File: src/rtl/bitvec_uart_framer_pkg.sv
// ---------------------------------------------------------------------------
// framer_pkg
// Shared constants and types for the bit-vector UART framer.
//   CHR_ZERO / CHR_TERM : ASCII '0' and '*' used on the TX byte stream
//   CUR_W               : width of the TX bit cursor
//   tx_state_t          : TX FSM state encoding
//   bit_chr()           : maps one vector bit to its ASCII digit
// ---------------------------------------------------------------------------
package framer_pkg;

    localparam logic [7:0] CHR_ZERO = 8'd48;
    localparam logic [7:0] CHR_TERM = 8'd42;
    localparam int         CUR_W    = 16;

    typedef enum logic [1:0] {
        ST_IDLE = 2'd0,
        ST_BITS = 2'd1,
        ST_TERM = 2'd2
    } tx_state_t;

    // '0' is 8'h30, so the bit value simply lands in the LSB.
    function automatic logic [7:0] bit_chr(input logic b);
        return CHR_ZERO | {7'd0, b};
    endfunction

endpackage

File: src/rtl/bitvec_rx_decoder.sv
// ---------------------------------------------------------------------------
// bitvec_rx_decoder
// Decodes host command bytes into writes of single bits of rx_vec.
// Command byte: [7:1] = bit index, [0] = bit value.
//   clk_48mhz   in   clock, rising edge
//   reset_n     in   synchronous active-low reset
//   cmd_data    in   8-bit command byte
//   cmd_valid   in   command byte valid
//   cmd_ready   out  block accepts commands (high every cycle after reset)
//   rx_vec      out  IL-bit vector written by commands
//   rx_seen     out  sticky: a legal command has been applied
//   rx_err_cnt  out  saturating count of out-of-range commands
// ---------------------------------------------------------------------------
module bitvec_rx_decoder
    import framer_pkg::*;
#(
    parameter int IL = 64
) (
    input  logic          clk_48mhz,
    input  logic          reset_n,
    input  logic [7:0]    cmd_data,
    input  logic          cmd_valid,
    output logic          cmd_ready,
    output logic [IL-1:0] rx_vec,
    output logic          rx_seen,
    output logic [7:0]    rx_err_cnt
);

    // IL never exceeds 128, so an 8-bit compare covers the full 7-bit index range.
    localparam logic [7:0] IL_LIM = 8'(IL);

    logic [7:0] idx;
    logic       val;
    logic       in_range;
    logic       accept;

    assign idx      = {1'b0, cmd_data[7:1]};
    assign val      = cmd_data[0];
    assign in_range = (idx < IL_LIM);
    assign accept   = cmd_valid & cmd_ready;

    always_ff @(posedge clk_48mhz) begin
        if (!reset_n) begin
            cmd_ready  <= 1'b0;
            rx_vec     <= '0;
            rx_seen    <= 1'b0;
            rx_err_cnt <= 8'd0;
        end else begin
            cmd_ready <= 1'b1;
            if (accept) begin
                if (in_range) begin
                    for (int i = 0; i < IL; i++) begin
                        if (idx == 8'(i)) begin
                            rx_vec[i] <= val;
                        end
                    end
                    rx_seen <= 1'b1;
                end else if (rx_err_cnt != 8'hFF) begin
                    rx_err_cnt <= rx_err_cnt + 8'd1;
                end
            end
        end
    end

endmodule

File: src/rtl/bitvec_uart_framer.sv
// ---------------------------------------------------------------------------
// bitvec_uart_framer
// Streams a snapshot of tx_vec to the host as ASCII '0'/'1' bytes (bit 0
// first) followed by '*', and applies host command bytes to rx_vec through
// bitvec_rx_decoder. TX and RX run independently.
//   clk_48mhz      in   clock, rising edge
//   reset_n        in   synchronous active-low reset
//   tx_vec         in   OL-bit vector reported to the host
//   uart_in_data   out  byte toward the USB serial core
//   uart_in_valid  out  uart_in_data valid
//   uart_in_ready  in   core accepts the byte
//   uart_out_data  in   command byte from the host
//   uart_out_valid in   command byte valid
//   uart_out_ready out  command byte accepted
//   rx_vec         out  IL-bit vector written by host commands
//   rx_seen        out  sticky legal-command flag
//   rx_err_cnt     out  saturating out-of-range command count
//   frame_done     out  one-cycle pulse after the terminator is accepted
// Optional feature: define FRAMER_CHANGE_ONLY_EN to send a new frame only
// when tx_vec differs from the last transmitted snapshot (the first frame
// after reset is always sent). Undefined: frames run back-to-back.
// ---------------------------------------------------------------------------
module bitvec_uart_framer
    import framer_pkg::*;
#(
    parameter int IL = 64,
    parameter int OL = 64
) (
    input  logic          clk_48mhz,
    input  logic          reset_n,
    input  logic [OL-1:0] tx_vec,
    output logic [7:0]    uart_in_data,
    output logic          uart_in_valid,
    input  logic          uart_in_ready,
    input  logic [7:0]    uart_out_data,
    input  logic          uart_out_valid,
    output logic          uart_out_ready,
    output logic [IL-1:0] rx_vec,
    output logic          rx_seen,
    output logic [7:0]    rx_err_cnt,
    output logic          frame_done
);

    localparam logic [CUR_W-1:0] LAST_BIT = CUR_W'(OL - 1);

    tx_state_t        state;
    logic [CUR_W-1:0] cursor;
    logic [CUR_W-1:0] cursor_nxt;
    logic [OL-1:0]    snap;
    logic [OL-1:0]    snap_shift;
    logic             armed;
    logic             accept;
    logic             start;

    assign accept     = uart_in_valid & uart_in_ready;
    assign cursor_nxt = cursor + 16'd1;
    // Shift instead of a variable bit-select so the index width is free.
    assign snap_shift = snap >> cursor_nxt;

    // armed delays the first frame by one edge after reset release.
`ifdef FRAMER_CHANGE_ONLY_EN
    logic sent_once;
    assign start = (state == ST_IDLE) && armed && (!sent_once || (tx_vec != snap));
`else
    assign start = (state == ST_IDLE) && armed;
`endif

    always_ff @(posedge clk_48mhz) begin
        if (!reset_n) begin
            state         <= ST_IDLE;
            cursor        <= '0;
            snap          <= '0;
            armed         <= 1'b0;
            uart_in_data  <= 8'd0;
            uart_in_valid <= 1'b0;
            frame_done    <= 1'b0;
`ifdef FRAMER_CHANGE_ONLY_EN
            sent_once     <= 1'b0;
`endif
        end else begin
            armed      <= 1'b1;
            frame_done <= 1'b0;
            case (state)
                ST_IDLE: begin
                    if (start) begin
                        snap          <= tx_vec;
                        uart_in_data  <= bit_chr(tx_vec[0]);
                        uart_in_valid <= 1'b1;
                        cursor        <= '0;
                        state         <= ST_BITS;
                    end
                end
                ST_BITS: begin
                    if (accept) begin
                        if (cursor == LAST_BIT) begin
                            uart_in_data <= CHR_TERM;
                            cursor       <= '0;
                            state        <= ST_TERM;
                        end else begin
                            uart_in_data <= bit_chr(snap_shift[0]);
                            cursor       <= cursor_nxt;
                        end
                    end
                end
                ST_TERM: begin
                    if (accept) begin
                        uart_in_valid <= 1'b0;
                        frame_done    <= 1'b1;
                        state         <= ST_IDLE;
`ifdef FRAMER_CHANGE_ONLY_EN
                        sent_once     <= 1'b1;
`endif
                    end
                end
                default: state <= ST_IDLE;
            endcase
        end
    end

    bitvec_rx_decoder #(
        .IL(IL)
    ) u_rx (
        .clk_48mhz  (clk_48mhz),
        .reset_n    (reset_n),
        .cmd_data   (uart_out_data),
        .cmd_valid  (uart_out_valid),
        .cmd_ready  (uart_out_ready),
        .rx_vec     (rx_vec),
        .rx_seen    (rx_seen),
        .rx_err_cnt (rx_err_cnt)
    );

endmodule

File: config.mk
export PLATFORM = asap7
export DESIGN_NAME = bitvec_uart_framer
export DESIGN_NICKNAME = d
export VERILOG_FILES = /design/src/rtl/bitvec_uart_framer_pkg.sv /design/src/rtl/bitvec_rx_decoder.sv /design/src/rtl/bitvec_uart_framer.sv
export SDC_FILE = /design/constraint.sdc
export NUM_CORES = 1
export LEC_CHECK = 0
export ABC_CLOCK_PERIOD_IN_PS = 475
export BUFFER_PORTS_ARGS = -buffer_cell BUFx2_ASAP7_75t_R
export CORE_MARGIN = 2.5
export CORE_UTILIZATION = 28
export CORNER = TC
export CTS_BUF_LIST = BUFx16f_ASAP7_75t_R
export DETAILED_ROUTE_END_ITERATION = 8
export PLACE_DENSITY_LB_ADDON = 0.2
export SLEW_MARGIN = 30
export SYNTH_ARGS = -nofsm -noshare
export SYNTH_HDL_FRONTEND = slang
export SYNTH_SLANG_ARGS = --single-unit
File: constraint.sdc
# times in ps, capacitances in fF
create_clock -name clk_48mhz -period 475 [get_ports clk_48mhz]
set_input_delay 47.5 -clock clk_48mhz [delete_from_list [all_inputs] [get_ports clk_48mhz]]
set_output_delay 47.5 -clock clk_48mhz [all_outputs]
set_load 2 [all_outputs]
==> out/summary.txt, run 1 <==
Least-Margin Pin Slew = 209 ps
Sink Count = 162
Reg area = 47.2 µm²
RSZ-0062 raised after global routing = no
Sequential area share after synthesis = 0.411
Setup CP Type = reg -> reg
Type of the tightest min-delay check = in -> reg
TNS Setup = 0 ps
Htree depth = 4
DR vias/cell = 6.97
Antenna diodes = 0
DR DRC count = 0
Setup slack at placement = 83.5 ps
Port bufs = 156
Multi-input combinational cell area = 57.0 µm²
First-pass GRT wire length = 4490 µm
Post-CTS Resized = 0
Wire per inst = 2.60 µm
Largest net degree at the start of global routing = 78
Top area cells in the synthesized netlist = DFFHQNx1, OA211x2, NAND2x1, OAI21x1, OR3x1
Count leader, synth = DFFHQNx1
Worst VDD drop = 3.23 mV
Netlist Area Pre-Place = 115 µm²
Simple-gate share of the synthesized area = 0.241
Drt total wl = 3040 µm
# nets final = 1085
Post-DP HPWL = 2270 µm
Share of post-route cells with drive strength above 1 = 0.366
Worst skew pair latency = 62 ps
# fillers = 1912
Synthesized area per cell = 0.128 µm²
Starting density of the core = 0.285
XOR/XNOR Fraction of Synth Area = 0.0128
Relative slew slack = 0.346
Via count = 8149
Reg clk slew, reported paths = 13 ps
Fmax = 2560 MHz
Complex-gate fraction of the synthesized area = 0.243
Outcome = finished, final reports clean
Synth Flop Type = DFFHQNx1
Final Cycle Share = 0.823
Overall power = 974 µW
Area leader, netlist = DFFHQNx1
Global-route total usage across every layer = 0.0561
Iter 0 DRT Violations = 211
Post-CTS Hold Buffers = 0
Fin crit period = 391 ps
CP required = 522 ps
Root Driver = BUFx16f
CP Data Arrival Time = 437 ps
Crit start category = flip-flop
Max-slew violation count = 0
Fin. Hold Viols = 0
Top Ports = 160
Area Growth Syn to Fin = 15.3%
Pwr Density = 7350 nW/µm²
Maximum clock path buffer count = 2
Flop2flop setup slack = 84 ps
Rows = 74
Vias in the first global route = 7507
Critical Path End Type = flip-flop
Synthesis-stage register bit count = 162
Max-cap violations = 0
Number of nets with antenna violations after routing = 0
Die width = 25.3 µm
Die Ht = 25.3 µm
Num CTS Buffers = 17
Setup Skew = 6.90 ps
Syn Inst Count = 900
Lkg Pwr = 125 nW
Post-CTS setup buffer count = 0
Setup slack after layout = 84.2 ps
Adder-Cell Fraction of Synth Area = 0
CP Max Fanout = 7
Yosys top cell area share = 0.411
Post-synth ARST share = 0
GRT overflow = 0
Core area = 404 µm²
Final setup vio count = 0
Synth warnings = 1
DRT Pass-1 Iters = 3
Commonest cells post-synth = DFFHQNx1, INVx1, OA211x2
TritonCTS clock tree = done
Placer's final routability congestion estimate = 0.546
Post-synthesis cell type count = 36
Die Area = 638 µm²
Combinational family with the most area after synthesis = compound AO/OA/AOI/OAI gates
==> cells by family after synthesis <==
logic type,count (synthesis)
buffers and inverters,182
DFF,162
other,1
xor gates and xnor gates,9
AOI/OAI and AO/OA,238
and+or+nand+nor,308
==> registers in the layout (all words and copies together), names as in the netlist <==
register         cells
cursor              16
frame_done           1
snap                64
state                2
u_rx.cmd_ready       1
u_rx.rx_err_cnt      8
u_rx.rx_seen         1
u_rx.rx_vec         64
uart_in_data         4
uart_in_valid        1
==> report_power, final <==
group	internal, mW	switching [mW]	total, mW	leakage [nW]
registers	0.427	0.0114	0.438	36.0
logic	0.0439	0.0486	0.0926	78.9
clock network	0.266	0.177	0.443	10.0
total	0.737	0.237	0.974	125
==> layout make-up <==
type                       count  share of cell area
inverter                     101              0.0334
clock inverter                13             0.00627
multi-input combinational    555               0.431
tap                          148              0.0326
clock buffer                  18              0.0436
tie                            3            0.000991
timing repair buffer         169              0.0959
sequential                   162               0.357
==> critical path, stage by stage (launching register included) <==
cell and delay [ps]:
DFFHQNx1 66, OR4x1 49, OR5x1 74, OR4x1 52, XNOR2x2 34, AND4x1 31
AND5x1 43, OA31x2 28
==> metrics by stage <==
step                hold slack [ps]   util  area (µm²)  cells
detailed placement             54.6  0.312         126   1138
CTS                            10.6  0.328         132   1169
finish                         17.7  0.328         132   1169
global route                   14.2  0.328         132   1169
floorplan                      36.9      -         115    902
global placement               54.2  0.312         126   1138
==> cells in the final DEF (no fill, tap or decap), types with 12 or more instances in the layout <==
| master | instances |
|---|---|
| BUFx16f | 18 |
| AND2x2 | 25 |
| DFFHQNx1 | 162 |
| OA21x2 | 18 |
| OA211x2 | 92 |
| INVx1 | 104 |
| OR3x1 | 78 |
| BUFx2 | 155 |
| BUFx3 | 12 |
| OR2x2 | 18 |
| NAND2x1 | 87 |
| OAI21x1 | 63 |
| AO21x1 | 28 |
| AND3x1 | 59 |
==> worst paths after layout <==
check             cells past startpoint                 startpoint                            to
setup / recovery                      7     cursor[3]$_SDFFE_PN0P_  uart_in_data[0]$_SDFFE_PN0P_
hold / removal                        2                 tx_vec[59]         snap[59]$_SDFFE_PN0P_
setup reg to reg                      7     cursor[3]$_SDFFE_PN0P_  uart_in_data[0]$_SDFFE_PN0P_
hold reg to reg                       1  u_rx.rx_seen$_SDFFE_PN0P_     u_rx.rx_seen$_SDFFE_PN0P_
==> per-layer routing <==
layer  GRT usage  share of wire  routed length [µm]  up-vias
M7             0              0                   0        -
M6             0              0                   0        0
M5        0.0203          0.044                 135        0
M4        0.0331           0.10                 311      100
M3         0.107           0.46                1400      342
M2         0.115           0.39                1190     4390
M1             -              -                   -     3317
No activity file was read; power rests on OpenSTA's default activity.
==> run 2, diff against run 1 <==
- ABC_CLOCK_PERIOD_IN_PS: 475 -> 320
- clock period: 475 -> 320 ps (I/O delays scaled with it)
==> run 2 against run 1 <==
- the run now ends with setup timing unresolved
- maximum frequency rose by 14%
- utilization up 2.1 points
- via count increased by 6.6%
==> out/summary.txt, run 2 (synthesized netlist as in run 1, its figures left out) <==
Outcome = finished, violations left
Failing checks = setup timing
Port bufs = 156 (unchanged)
Starting density of the core = 0.285 (unchanged)
Hold_ws = 5.61 ps (-12.1 ps)
Net Sw Frac = 0.244 (+0.000592)
Register share of total power = 0.445 (-0.005)
Part of the power in the clock network = 0.450 (-0.005)
CP required = 367 ps (-155 ps)
Final core utilization = 0.349 (+0.0212)
Post-CTS Resized = 0 (unchanged)
Worst VDD drop = 5.45 mV (+69%)
Vias in the first global route = 7963 (+6.1%)
Fin cells = 1272 (+8.8%)
Worst skew pair latency = 63 ps (about the same)
Relative slew slack = 0.521 (+0.176)
Max-cap violations = 0 (unchanged)
Sw Pwr = 357 µW (+51%)
Fmax = 2910 MHz (+14%)
Die Ht = 25.3 µm (unchanged)
DR vias/cell = 6.83 (-2.0%)
Most common cell after layout, fill and taps aside = BUFx2
GRT overflow = 0 (unchanged)
Htree depth = 4 (unchanged)
Wire per inst = 2.43 µm (-6.6%)
Top Ports = 160 (unchanged)
Via count = 8689 (+6.6%)
Global-route total usage across every layer = 0.0573 (+0.00122)
Final setup vio count = 1 (+1)
Setup Skew = 5.90 ps (-0.997 ps)
Max-slew violation count = 0 (unchanged)
Critical Path End Type = flip-flop
TritonCTS clock tree = done
Rows = 74 (unchanged)
Crit start category = flip-flop
Maximum clock path buffer count = 2 (unchanged)
Inst Count DP = 1179 (+3.6%)
DR DRC count = 0 (unchanged)
First-pass GRT wire length = 4640 µm (+3.3%)
Reg area = 47.2 µm² (unchanged)
DRT Pass-1 Iters = 4 (+1)
Root Driver = BUFx16f
Setup CP Type = reg -> reg
Iter 0 DRT Violations = 245 (+16%)
RSZ-0062 raised after global routing = yes
Least-Margin Pin Slew = 153 ps (-56.3 ps)
Largest registers = snap (64), u_rx.rx_vec (64), cursor (16)
Lkg Pwr = 139 nW (+11%)
Reg clk slew, reported paths = 13 ps (about the same)
Largest net degree at the start of global routing = 80 (+2.6%)
Combinational Power Share = 0.105 (+0.010)
Num CTS Buffers = 17 (unchanged)
Core area = 404 µm² (unchanged)
Share of post-route cells with drive strength above 1 = 0.427 (+0.0607)
CP Max Fanout = 4 (-3)
# fillers = 1926 (+0.73%)
Antenna diodes = 0 (unchanged)
Most frequent cells in the layout = BUFx2, DFFHQNx1, INVx1
Area Growth Syn to Fin = 22.8%
Number of nets with antenna violations after routing = 0 (unchanged)
Placer's final routability congestion estimate = 0.536 (-1.8%)
Post-DP HPWL = 2320 µm (+2.4%)
Multi-input combinational cell area = 57.0 µm² (unchanged)
Pwr Density = 10400 nW/µm² (+41%)
Sink Count = 162 (unchanged)
Type of the tightest min-delay check = in -> reg
Fin. Hold Viols = 0 (unchanged)
# nets final = 1187 (+9.4%)
Fin crit period = 344 ps (-47.0 ps)
Drt total wl = 3090 µm (+1.7%)
Die width = 25.3 µm (unchanged)
Die Area = 638 µm² (unchanged)
Final Cycle Share = 1.07 (+0.252)
CP Data Arrival Time = 391 ps (-47 ps)
Internal power = 1.11 mW (+50%)
Setup slack after layout = -23.8 ps (-108 ps)
-- run 2: cell types whose count changed in the layout (fill, tap and decap cells not counted), sizes merged --
cell,change
BUF,+102
INV,+1
-- run 2: area by class of cell --
cell class | instances | share of cell area
multi-input cells | 555 | 0.404
flip-flops and latches | 162 | 0.335
repair buffers | 271 | 0.151
clock buffers | 18 | 0.0409
inverters | 101 | 0.0313
well taps | 148 | 0.0306
clock inverters | 14 | 0.00620
tie cells | 3 | 0.000931
-- run 2: power by group through the flow --
stage	sequential (mW)	clock, mW	combinational [mW]
2_1_floorplan	0.662	0	0.110
3_3_place_gp	0.667	0	0.142
3_5_place_dp	0.666	0	0.142
4_1_cts	0.651	0.666	0.155
5_1_grt	0.651	0.686	0.163
6_report	0.650	0.658	0.154
-- run 2: routing by layer --
layer | wire (µm) | up-vias | part of all wire | track usage
M1 | - | 3521 | - | -
M2 | 1270 | 4743 | 0.41 | 0.124
M7 | 0 | - | 0 | 0
M3 | 1420 | 337 | 0.46 | 0.108
M5 | 135 | 0 | 0.044 | 0.0194
M6 | 0 | 0 | 0 | 0
M4 | 256 | 88 | 0.083 | 0.0288
-- run 2: path summary, 6_finish.rpt --
check,from,to,slack (ps),cells past startpoint
worst min register to register,u_rx.rx_seen$_SDFFE_PN0P_,u_rx.rx_seen$_SDFFE_PN0P_,54,1
worst max-delay path,cursor[10]$_SDFFE_PN0P_,uart_in_data[0]$_SDFFE_PN0P_,-24,7
worst min-delay path,tx_vec[53],snap[53]$_SDFFE_PN0P_,6,2
worst max register to register,cursor[10]$_SDFFE_PN0P_,uart_in_data[0]$_SDFFE_PN0P_,-24,7
-- run 2: worst max-delay path, cell delays in order (launching register included) --
cell	delay [ps]
DFFHQNx1	52
OR4x1	42
OR5x1	61
OR4x1	46
XNOR2x2	33
AND4x1	30
AND5x1	37
OA31x2	28
-- run 2: stage by stage --
| stage | TNS (ps) | cell area [µm²] | total power, mW | worst slack (ps) |
|---|---|---|---|---|
| floorplan | -77.3 | 115 | 0.772 | -69.1 |
| global placement | -26.3 | 130 | 0.808 | -26.3 |
| detailed placement | -27.8 | 130 | 0.808 | -27.8 |
| CTS | -23.5 | 141 | 1.47 | -23.5 |
| global route | -31.3 | 141 | 1.50 | -31.3 |
| finish | -23.8 | 141 | 1.46 | -23.8 |
-- run 2: repair_timing --
action,in CTS,in global routing
setup buffers,0,2
hold buffers,59,0
pin swaps,1,5
endpoints found under the hold margin,59,0
setup endpoints to repair,1,1
gates cloned,0,0
==> run 3, diff against run 2 <==
--- a/config.mk
+++ b/config.mk
@@ -7,5 +7,4 @@
 export LEC_CHECK = 0
 export ABC_CLOCK_PERIOD_IN_PS = 320
-export BUFFER_PORTS_ARGS = -buffer_cell BUFx2_ASAP7_75t_R
 export CORE_MARGIN = 2.5
 export CORE_UTILIZATION = 28
@@ -13,4 +12,5 @@
 export CTS_BUF_LIST = BUFx16f_ASAP7_75t_R
 export DETAILED_ROUTE_END_ITERATION = 8
+export DONT_BUFFER_PORTS = 1
 export PLACE_DENSITY_LB_ADDON = 0.2
 export SLEW_MARGIN = 30
==> constraint.sdc (replaced) <==
# times in ps, capacitances in fF
create_clock -name clk_48mhz -period 320 [get_ports clk_48mhz]
set_input_delay 64 -clock clk_48mhz [delete_from_list [all_inputs] [get_ports clk_48mhz]]
set_output_delay 64 -clock clk_48mhz [all_outputs]
set_load 2 [all_outputs]
==> run 3 against run 2 <==
- the run still ends with setup timing unresolved
- setup slack worse by 4.6 ps
- non-clock buffer count decreased by 222
- hold slack improved by 10 ps
- largest power group unchanged
==> out/summary.txt, run 3 (synthesized netlist as in run 1, its figures left out) <==
Die Ht = 25.3 µm (unchanged)
R2R Path Start = cursor[2]$_SDFFE_PN0P_
Setup Skew = 7.92 ps (+2.02 ps)
Most common cell after layout, fill and taps aside = DFFHQNx1
Outcome = finished, violations left
Top Ports = 160 (unchanged)
# nets final = 965 (-19%)
Rows = 74 (unchanged)
CP Max Fanout = 4 (unchanged)
Post-CTS setup buffer count = 0 (unchanged)
CP required = 366 ps (about the same)
Flop2flop setup slack = -28 ps (-5 ps)
Hold path startpoint = tx_vec[41]
DRT Pass-1 Iters = 4 (unchanged)
Slowest cell delay on critical path = 62 ps (about the same)
Reg-to-reg endpoint = uart_in_data[0]$_SDFFE_PN0P_
Setup CP Type = reg -> reg
Via count = 7807 (-10%)
Maximum clock path buffer count = 2 (unchanged)
Port bufs = 0 (-100%)
Placer's final routability congestion estimate = 0.534 (-0.43%)
Worst VDD drop = 4.36 mV (-20%)
TritonCTS clock tree = done
GRT overflow = 0 (unchanged)
# fillers = 1922 (-0.21%)
Htree depth = 4 (unchanged)
Die Area = 638 µm² (unchanged)
Final setup vio count = 1 (unchanged)
RSZ-0062 raised after global routing = yes
CP Data Arrival Time = 394 ps (+4 ps)
Least-Margin Pin Slew = 194 ps (+40.5 ps)
Drt total wl = 3030 µm (-1.7%)
Net Sw Frac = 0.237 (-0.00726)
Part of the power in the clock network = 0.466 (+0.016)
Die width = 25.3 µm (unchanged)
Core area = 404 µm² (unchanged)
DR DRC count = 0 (unchanged)
Global-route total usage across every layer = 0.0564 (-0.000857)
Wire per inst = 2.89 µm (+19%)
Num CTS Buffers = 17 (unchanged)
Sw Pwr = 336 µW (-5.7%)
Fmax = 2870 MHz (-1.3%)
CP cell instances = OR4x1 -> OR5x1 -> OR4x1 -> XNOR2x2 -> AND4x1 -> AND5x1 -> OA31x2
Number of nets with antenna violations after routing = 0 (unchanged)
Inst Count DP = 1018 (-14%)
Setup crit end = uart_in_data[0]$_SDFFE_PN0P_
Root Driver = BUFx16f
Post-CTS Hold Buffers = 0 (-100%)
Largest net degree at the start of global routing = 158 (+98%)
First-pass GRT wire length = 4460 µm (-3.8%)
Share of post-route cells with drive strength above 1 = 0.283 (-0.144)
Crit start category = flip-flop
Post-CTS Resized = 0 (unchanged)
Starting density of the core = 0.285 (unchanged)
Max-slew violation count = 0 (unchanged)
TNS Setup = -28.4 ps (-4.60 ps)
Max-cap violations = 0 (unchanged)
Reg clk slew, reported paths = 13 ps (about the same)
Antenna diodes = 0 (unchanged)
Post-DP HPWL = 2240 µm (-3.6%)
Register share of total power = 0.457 (+0.012)
Setup slack after layout = -28.4 ps (-4.60 ps)
Worst skew pair latency = 64 ps (about the same)
Combinational Power Share = 0.078 (-0.027)
Relative slew slack = 0.395 (-0.127)
Pwr Density = 11400 nW/µm² (+9.8%)
DR vias/cell = 7.44 (+8.8%)
Largest registers = snap (64), u_rx.rx_vec (64), cursor (16)
Iter 0 DRT Violations = 268 (+9.4%)
Failing checks = setup timing
Fin crit period = 348 ps (+4.60 ps)
Internal power = 1.08 mW (-1.9%)
Type of the tightest min-delay check = in -> reg
Slowest-stage cell, CP = OR5x1
Area Growth Syn to Fin = 8.70%
Overall power = 1.42 mW (-2.8%)
Crit path from = cursor[2]$_SDFFE_PN0P_
Vias in the first global route = 7201 (-9.6%)
Sink Count = 162 (unchanged)
Most frequent cells in the layout = DFFHQNx1, INVx1, OA211x2
Final Cycle Share = 1.09 (+0.0144)
Critical Path End Type = flip-flop
Fin cells = 1050 (-17%)
Most frequent CP cell = OR4x1
Fin. Hold Viols = 0 (unchanged)
Reg2reg path depth = 7 (unchanged)
Lkg Pwr = 118 nW (-15%)
-- run 3: metal layers --
| metal | share of wire | wire length [µm] | track usage |
|---|---|---|---|
| M2 | 0.39 | 1190 | 0.115 |
| M7 | 0 | 0 | 0 |
| M6 | 0 | 0 | 0 |
| M5 | 0.054 | 163 | 0.0245 |
| M4 | 0.11 | 320 | 0.0347 |
| M3 | 0.45 | 1370 | 0.104 |
-- run 3: metrics by stage --
step                      hold WS [ps]  setup WS [ps]   util  cell area, µm²
final                             15.7          -28.4  0.309             125
after global placement            53.8          -25.9  0.293             118
after detailed placement          54.1          -28.7  0.293             118
after floorplan                   52.4          -69.1      -             115
after global routing              7.75          -33.9  0.309             125
after CTS                         1.20          -31.2  0.309             125
-- run 3: area by class of cell --
| cell class | instances | area, µm² | area share |
|---|---|---|---|
| sequential | 162 | 47.2 | 0.378 |
| multi-input combinational | 555 | 57.0 | 0.457 |
| tap | 148 | 4.32 | 0.0346 |
| clock inverter | 14 | 0.919 | 0.00736 |
| clock buffer | 18 | 5.77 | 0.0463 |
| tie | 3 | 0.131 | 0.00105 |
| timing repair buffer | 49 | 4.99 | 0.0399 |
| inverter | 101 | 4.42 | 0.0354 |
-- run 3: worst min path at each step --
| stage | depth (start not counted) | slack [ps] | to |
|---|---|---|---|
| 3_3_place_gp | 1 | 54 | u_rx.rx_seen$_SDFFE_PN0P_ |
| 2_1_floorplan | 1 | 52 | u_rx.rx_seen$_SDFFE_PN0P_ |
| 5_1_grt | 0 | 8 | u_rx.cmd_ready$_DFF_P_ |
| 3_5_place_dp | 1 | 54 | u_rx.rx_seen$_SDFFE_PN0P_ |
| 6_report | 1 | 16 | snap[41]$_SDFFE_PN0P_ |
| 4_1_cts | 0 | 1 | u_rx.cmd_ready$_DFF_P_ |
-- run 3: power by group through the flow --
stage          sequential, mW  clock (mW)  combinational, mW
6_report                0.649       0.662              0.110
5_1_grt                 0.650       0.693              0.116
4_1_cts                 0.650       0.673              0.110
3_5_place_dp            0.665           0              0.110
3_3_place_gp            0.666           0              0.110
2_1_floorplan           0.662           0              0.110
-- run 3: critical path, delay by kind of cell, from the launching register on --
family	cells	cell delay, ps
xor+xnor	1	33
compound gates	1	27
simple gates	5	219
flops	1	52
